### src/rtl/nchan_rr_mux_pkg.sv
// Shared definitions for the N-channel round-robin / fixed-select output mux.
// Mode encodings are used by the top level when choosing the grant source.
package nchan_rr_mux_pkg;

  typedef enum logic {
    MODE_FIXED = 1'b0,
    MODE_RR    = 1'b1
  } mode_e;

endpackage

### src/rtl/nchan_rr_mux_rr_pick.sv
// Rotating priority search: first requester strictly after ptr, wrapping,
// with ptr itself checked last.
module rr_pick #(
  parameter  int CH = 4,
  localparam int SW = $clog2(CH)
) (
  input  logic [CH-1:0] req,
  input  logic [SW-1:0] ptr,
  output logic          found,
  output logic [SW-1:0] idx
);

  always_comb begin
    // NOTE: every combinational output gets a default before any branch,
    // otherwise paths that skip the assignment infer a latch.
    found = 1'b0;
    idx   = '0;
    for (int k = 1; k <= CH; k++) begin
      if (!found && req[(int'(ptr) + k) % CH]) begin
        found = 1'b1;
        idx   = SW'((int'(ptr) + k) % CH);
      end
    end
  end

endmodule

### src/rtl/nchan_rr_mux.sv
// CH-channel mux into a single-entry registered output stage, selecting
// either a fixed channel (sel) or a round-robin rotating grant.
module nchan_rr_mux
  import nchan_rr_mux_pkg::*;
#(
  parameter  int N  = 8,
  parameter  int CH = 4,
  localparam int SW = $clog2(CH)
) (
  input  logic            clk,
  input  logic            rst,
  input  logic [CH*N-1:0] in_data,
  input  logic [CH-1:0]   in_valid,
  output logic [CH-1:0]   in_ready,
  input  logic            mode,
  input  logic [SW-1:0]   sel,
  output logic [N-1:0]    out_data,
  output logic [SW-1:0]   out_chan,
  output logic            out_valid,
  input  logic            out_ready
);

  logic [SW-1:0] ptr;
  logic          rr_found;
  logic [SW-1:0] rr_idx;
  logic          fix_found;
  logic          grant_found;
  logic [SW-1:0] grant_idx;
  logic [N-1:0]  grant_data;
  logic          load_en;
  logic          ch_xfer;
  logic          rr_mode;

  rr_pick #(.CH(CH)) u_rr_pick (
    .req   (in_valid),
    .ptr   (ptr),
    .found (rr_found),
    .idx   (rr_idx)
  );

  assign rr_mode = (mode_e'(mode) == MODE_RR);

  // An out-of-range sel never grants, even for non-power-of-two CH.
  always_comb begin
    fix_found = 1'b0;
    if (int'(sel) < CH) fix_found = in_valid[sel];
  end

  always_comb begin
    grant_found = fix_found;
    grant_idx   = sel;
    if (rr_mode) begin
      grant_found = rr_found;
      grant_idx   = rr_idx;
    end
  end

  assign grant_data = in_data[int'(grant_idx)*N +: N];

  // The output register accepts a new beat when empty or draining this edge.
  assign load_en = !out_valid || out_ready;
  assign ch_xfer = grant_found && load_en && !rst;

  always_comb begin
    in_ready = '0;
    if (ch_xfer) in_ready[grant_idx] = 1'b1;
  end

  always_ff @(posedge clk or posedge rst) begin
    if (rst) begin
      out_valid <= 1'b0;
      out_data  <= '0;
      out_chan  <= '0;
      ptr       <= SW'(CH - 1);
    end else if (ch_xfer) begin
      // NOTE: state registers use non-blocking assignments so every flop
      // samples pre-edge values regardless of statement order.
      out_valid <= 1'b1;
      out_data  <= grant_data;
      out_chan  <= grant_idx;
      if (rr_mode) ptr <= grant_idx;
    end else if (out_valid && out_ready) begin
      out_valid <= 1'b0;
    end
  end

endmodule

### config.mk
export PLATFORM = ihp-sg13g2
export DESIGN_NAME = nchan_rr_mux
export DESIGN_NICKNAME = d
export VERILOG_FILES = /design/src/rtl/nchan_rr_mux_pkg.sv /design/src/rtl/nchan_rr_mux_rr_pick.sv /design/src/rtl/nchan_rr_mux.sv
export SDC_FILE = /design/constraint.sdc
export NUM_CORES = 1
export LEC_CHECK = 0
export BUFFER_PORTS_ARGS = -buffer_cell sg13g2_buf_2
export CORE_MARGIN = 25
export CORE_UTILIZATION = 42
export DETAILED_ROUTE_END_ITERATION = 8
export PLACE_DENSITY = 0.77
export SYNTH_ARGS = -nofsm -noshare
export SYNTH_HDL_FRONTEND = slang
export SYNTH_SLANG_ARGS = --single-unit
### constraint.sdc
create_clock -name clk -period 1.2 [get_ports clk]
set_input_delay 0 -clock clk [delete_from_list [all_inputs] [get_ports clk]]
set_output_delay 0 -clock clk [all_outputs]
set_load 0.02 [all_outputs]
==> results of run 1 <==
[area by class of cell]
type	instances	area [um^2]
timing repair buffer	74	821.9
inverter	4	23.59
clock buffer	3	27.22
sequential	13	640.5
fill	196	1326
clock inverter	1	5.443
multi-input combinational	61	929.0
[where the power goes]
group	switching (mW)	total [mW]	internal [mW]
Combinational	0.306	0.731	0.425
Clock	0.0884	0.141	0.0528
Sequential	0.0653	0.845	0.780
[stage by stage]
step	util, %	area (um^2)	hold WS [ns]
final	64.86	2448	0.02797
after global routing	64.86	2448	0.02381
after detailed placement	57.84	2183	0.2130
after global placement	57.84	2183	0.2066
after CTS	60.43	2281	0.02210
after floorplan	-	1667	0.1302
[worst paths after layout]
path                                  start     endpoint  slack (ns)  depth (start not counted)
worst min register to register  out_chan[0]  out_chan[0]        0.30                          2
max in group asynchronous               rst    out_valid        0.75                          3
worst max-delay path                 ptr[1]  out_data[1]       -0.07                          8
worst min-delay path              out_ready    out_valid        0.03                          3
min in group asynchronous               rst  out_data[0]        0.14                          2
worst max register to register       ptr[1]  out_data[1]       -0.07                          8
[placed cells by master (no fill, tap or decap), types with 2 or more instances in the layout]
cell,count
a21oi_1,3
a21oi_2,2
and2_1,3
buf_1,8
buf_16,2
buf_2,60
buf_8,6
dfrbpq_1,11
dfrbpq_2,2
inv_1,4
mux2_1,9
mux4_1,9
nand2_1,2
nand2b_1,4
nand4_1,2
nor2_1,3
nor2_2,2
nor2b_1,5
nor2b_2,3
nor3_1,2
o21ai_1,7
[flip-flops by register name (all words and copies together) (netlist names)]
register,flops
out_chan,2
out_data,8
out_valid,1
ptr,2
[routing by layer]
metal	up-vias	part of all wire, %	routed length [um]
Metal4	0	0.53	26
Metal5	-	0	0
Metal3	9	43	2146
Metal2	407	56	2761
Metal1	467	-	-
[repair_timing]
item | CTS | global route
endpoints found under the setup margin | 11 | 12
pin swaps | 3 | 5
resized for setup | 2 | 16
setup buffers | 4 | 4
hold buffers | 0 | 0
[worst reg2reg max path, stage delays in order (launching register included)]
cell	delay [ns]
dfrbpq_2	0.23
and2_1	0.09
o21ai_1	0.08
nand4_1	0.10
o21ai_1	0.08
buf_2	0.14
buf_2	0.10
mux4_1	0.23
mux2_1	0.11
[cell families after synthesis]
logic type      count (synthesis)  share of synthesized area (%)
simple gates                   30                          16.00
flops                          13                          38.19
buf+inv                         8                          7.835
mux                            18                          30.36
compound gates                 13                          7.617
==> run metrics, run 1 <==
ys flop type dfrbpq_1; die extent in x 113.0 um; final net count 199; Iter 0 DRT Violations 76; most common cell in the netlist dfrbpq_1; CTS tree done; Synth area leaders dfrbpq_1 38%, mux4_1 21%, mux2_1 9.8%; Most Crowded Layer GR Metal2; routability cong. 0.6021; Worst Skew 0.001806 ns; vias per cell 5.660; dpl ws -0.03234 ns; critical-path cell list and2_1 -> o21ai_1 -> nand4_1 -> o21ai_1 -> buf_2 -> buf_2 -> mux4_1 -> mux2_1; total power 1.717 mW; # diodes 0; violated checks negative setup slack; vias after detailed routing 883; slowest stage delay, CP 0.23 ns; largest net degree at the start of global routing 9; Port Buf Inserts 56; worst slew pin tran 0.2420 ns; Finished Layout Cells 156; initial core utilization 44.18%; Crit. End Element flop; Buf/Inv on CP 2; Metal3 Use GR 8.024%; worst relative slew slack 90.35%; max-cap violation count 0; post-synthesis sequential area ratio 38.19%; fmax 789.9 MHz; PnR worst setup slack -0.06601 ns; routed wire length 4934 um; root cell of the clock tree buf_2; clock sinks 13; HPWL Detailed 4058 um; Tapcell Cnt 0; Core Region 3774 um^2; per-cell routed wire length 31.63 um; top cell type's share of synthesized area 38.19%; status finished with violations; PD cells 701.5 nW/um^2; clock buffer count from CTS 3; kind of critical path flop to flop; share of cells above drive strength 1 52.56%; CP Launch Type flop; Worst EP arrival 1.34 ns; Cells after Synth 82; number of I/O pins 57; Final setup viols 5; number of global-route vias before repair 923; critical path data required time 1.27 ns; GR Overflow Total 0; first-pass GRT wire length 6660 um; area of the die 12,770 um^2; Avg Cell Area, Syn 20.33 um^2; num rows 16; Final Cycle Share 105.5%; Max Slew Vio Count 0; htree depth 1; DRC errors left 0; Worst path top cell family by delay multiplexers; initial antenna violation count 0; post-synthesis instance area 1667 um^2; top post-synthesis cells by count 13 x dfrbpq_1, 9 x mux2_1, 9 x mux4_1, 7 x nor2b_1, 7 x o21ai_1; Tmin final 1.266 ns; DR pass1 iterations 4; Hold Violations, Final 0; CP max stage cell dfrbpq_2; Metal4 Track Usage GR 0%; yosys warns 1; maximum buffer depth of the clock tree 2; Peak VDD IR 4.022 mV; Die Height 113.0 um; RSZ-0062 raised after global routing yes; synth unique cells 22; Reg clk slew, reported paths 0.07 ns; area leader, netlist dfrbpq_1; Skew-Pair Late Insertion Delay 0.17 ns; crit path max fanout 6; Total Routing Usage GR 4.886%; post-placement cell count 144; Post-Syn Nets 124; #FFs+latches synth 13; Detail Route Antenna Nets 0; max-fanout violation count 0; leak pwr 103.3 nW; Setup TNS -0.1175 ns; Hold Path Class primary input to flop; Area Growth Syn to Fin 46.79%; Metal2 Track Usage GR 11.97%
(Power assumes the default switching activity.)
==> run 2: changes to the inputs <==
--- a/config.mk
+++ b/config.mk
@@ -6,10 +6,12 @@
 export NUM_CORES = 1
 export LEC_CHECK = 0
 export BUFFER_PORTS_ARGS = -buffer_cell sg13g2_buf_2
-export CORE_MARGIN = 25
-export CORE_UTILIZATION = 42
+export CORE_AREA = 25 25 88 91
 export DETAILED_ROUTE_END_ITERATION = 8
-export PLACE_DENSITY = 0.77
+export DIE_AREA = 0 0 113 116
+export PLACE_DENSITY = 0.75
+export RECOVER_POWER = 50
+export SKIP_LAST_GASP = 1
 export SYNTH_ARGS = -nofsm -noshare
 export SYNTH_HDL_FRONTEND = slang
 export SYNTH_SLANG_ARGS = --single-unit
==> constraint.sdc (replaced) <==
create_clock -name clk -period 1.6 [get_ports clk]
set_input_delay 0 -clock clk [delete_from_list [all_inputs] [get_ports clk]]
set_output_delay 0 -clock clk [all_outputs]
set_load 0.02 [all_outputs]
==> run metrics, run 2 (synthesized netlist as in run 1, its figures left out) <==
status completed (was finished with violations); Area Growth Syn to Fin 27.86% (was 46.79%); routability cong. 0.5995 (was 0.6021); worst relative slew slack 89.00% (was 90.35%); maximum buffer depth of the clock tree 2 (unchanged); Final Core Density 53.17% (was 64.86%); Top reg by flops out_data (unchanged); Final Cycle Share 90.17%; vias per cell 5.757 (was 5.660); placed cell area 2112 um^2 (was 2183 um^2); largest net degree at the start of global routing 9 (unchanged); number of I/O pins 57 (unchanged); PD cells 539.3 nW/um^2 (was 701.5 nW/um^2); clock buffer count from CTS 3 (unchanged); commonest non-fill, non-tap cell in the layout buf_2 (unchanged); initial core utilization 41.58% (was 44.18%); CTS tree done (unchanged); Port Buf Inserts 56 (unchanged); fin area 2132 um^2 (was 2448 um^2); Min Hold Slack 0.01763 ns (was 0.02797 ns); worst slew pin tran 0.2758 ns (was 0.2420 ns); Filler Cells Inserted 240 (was 196); Post-CTS Setup Bufs 0 (was 4); GR Overflow Total 0 (unchanged); CP Launch Type flop (unchanged); share of cells above drive strength 1 38.89% (was 52.56%); Hold Buf Count CTS 0 (unchanged); Die Height 116 um (was 113.0 um); root cell of the clock tree buf_2 (unchanged); post-CTS sizing 0 (was 2); Setup TNS 0 ns (was -0.1175 ns); number of global-route vias before repair 898 (was 923); post-placement cell count 140 (was 144); Hold Path Class primary input to flop (unchanged); first-pass GRT wire length 6494 um (was 6660 um); critical path data required time 1.60 ns (was 1.27 ns); routed wire length 4395 um (was 4934 um); max-cap violation count 0 (unchanged); Iter 0 DRT Violations 63 (was 76); # diodes 0 (unchanged); max FFs per register 8 (unchanged); most frequent cells in the layout 52 x buf_2, 13 x dfrbpq_1, 13 x buf_1 (was 60 x buf_2, 11 x dfrbpq_1, 9 x mux4_1, 9 x mux2_1, 8 x buf_1); Finished Layout Cells 144 (was 156); Skew-Pair Late Insertion Delay 0.17 ns (about the same); max-fanout violation count 0 (unchanged); Worst EP arrival 1.44 ns (was 1.34 ns); vias after detailed routing 829 (was 883); area of the die 13,110 um^2 (was 12,770 um^2); RSZ-0062 raised after global routing no (was yes); largest registers out_data: 8 flops, out_chan: 2 flops, ptr: 2 flops (unchanged); per-cell routed wire length 30.52 um (was 31.63 um); Crit. End Element output pin (was flop); Detail Route Antenna Nets 0 (unchanged); Hold Violations, Final 0 (unchanged); htree depth 1 (unchanged); clock sinks 13 (unchanged); DR pass1 iterations 4 (unchanged); Reg clk slew, reported paths 0.07 ns (about the same); num rows 17 (was 16); Final setup viols 0 (was 5); Core Region 4010 um^2 (was 3774 um^2); die extent in x 113 um (was 113.0 um); HPWL Detailed 3964 um (was 4058 um); Peak VDD IR 5.613 mV (was 4.022 mV); kind of critical path flop to output pin (was flop to flop); final net count 187 (was 199); Total Routing Usage GR 4.540% (was 4.886%); Max Slew Vio Count 0 (unchanged); Tmin final 1.443 ns; crit path max fanout 6 (unchanged); Tapcell Cnt 0 (unchanged); initial antenna violation count 0 (unchanged); DRC errors left 0 (unchanged); fmax 693.1 MHz; Worst Skew 0.001882 ns (was 0.001806 ns); leak pwr 129.3 nW (was 103.3 nW)
==> run 2: cell count changes in the layout (fill, tap and decap cells not counted), sizes merged <==
cell  delta
buf     -12
==> run 2: layer usage <==
metal	global-route usage, %	vias to the layer above	wire length [um]
Metal2	10.69	383	2261
Metal4	0	0	8
Metal1	-	440	-
Metal3	7.727	6	2124
Metal5	0	-	0
==> run 2: path summary, 6_finish.rpt <==
kind | startpoint | endpoint | slack [ns] | depth (start not counted)
max | ptr[0] | in_ready[2] | 0.16 | 8
min | out_ready | out_valid | 0.02 | 3
max reg2reg | ptr[1] | out_data[3] | 0.21 | 7
min reg2reg | out_chan[0] | out_chan[0] | 0.29 | 2
max in group asynchronous | rst | out_data[2] | 1.17 | 3
min in group asynchronous | rst | out_valid | 0.13 | 2
==> run 2: power by group <==
| part | internal [mW] | switching [mW] |
|---|---|---|
| logic | 0.222 | 0.196 |
| clock network | 0.0396 | 0.0652 |
| registers | 0.581 | 0.0459 |
| total | 0.842 | 0.307 |
==> run 2: worst max-delay path, cell delays in order (launching register included) <==
cell	delay (ns)
dfrbpq_1	0.25
and2_1	0.11
o21ai_1	0.07
a21oi_2	0.10
a21o_1	0.27
buf_1	0.19
nand2b_1	0.10
nor2b_1	0.07
buf_2	0.11
==> run 2: cell type report <==
cell class	count	area (um^2)	share of cell area, %
multi-input cells	61	899.9	42.21
flip-flops and latches	13	636.9	29.87
repair buffers	62	538.9	25.28
clock buffers	3	27.22	1.277
inverters	4	23.59	1.106
clock inverters	1	5.443	0.2553
==> run 2: metrics by stage <==
step	total power [mW]	worst slack, ns
detailed placement	1.075	0.2179
global placement	1.059	0.2619
global route	1.216	0.007584
CTS	1.177	0.1344
floorplan	0.9360	0.4092
finish	1.150	0.1573
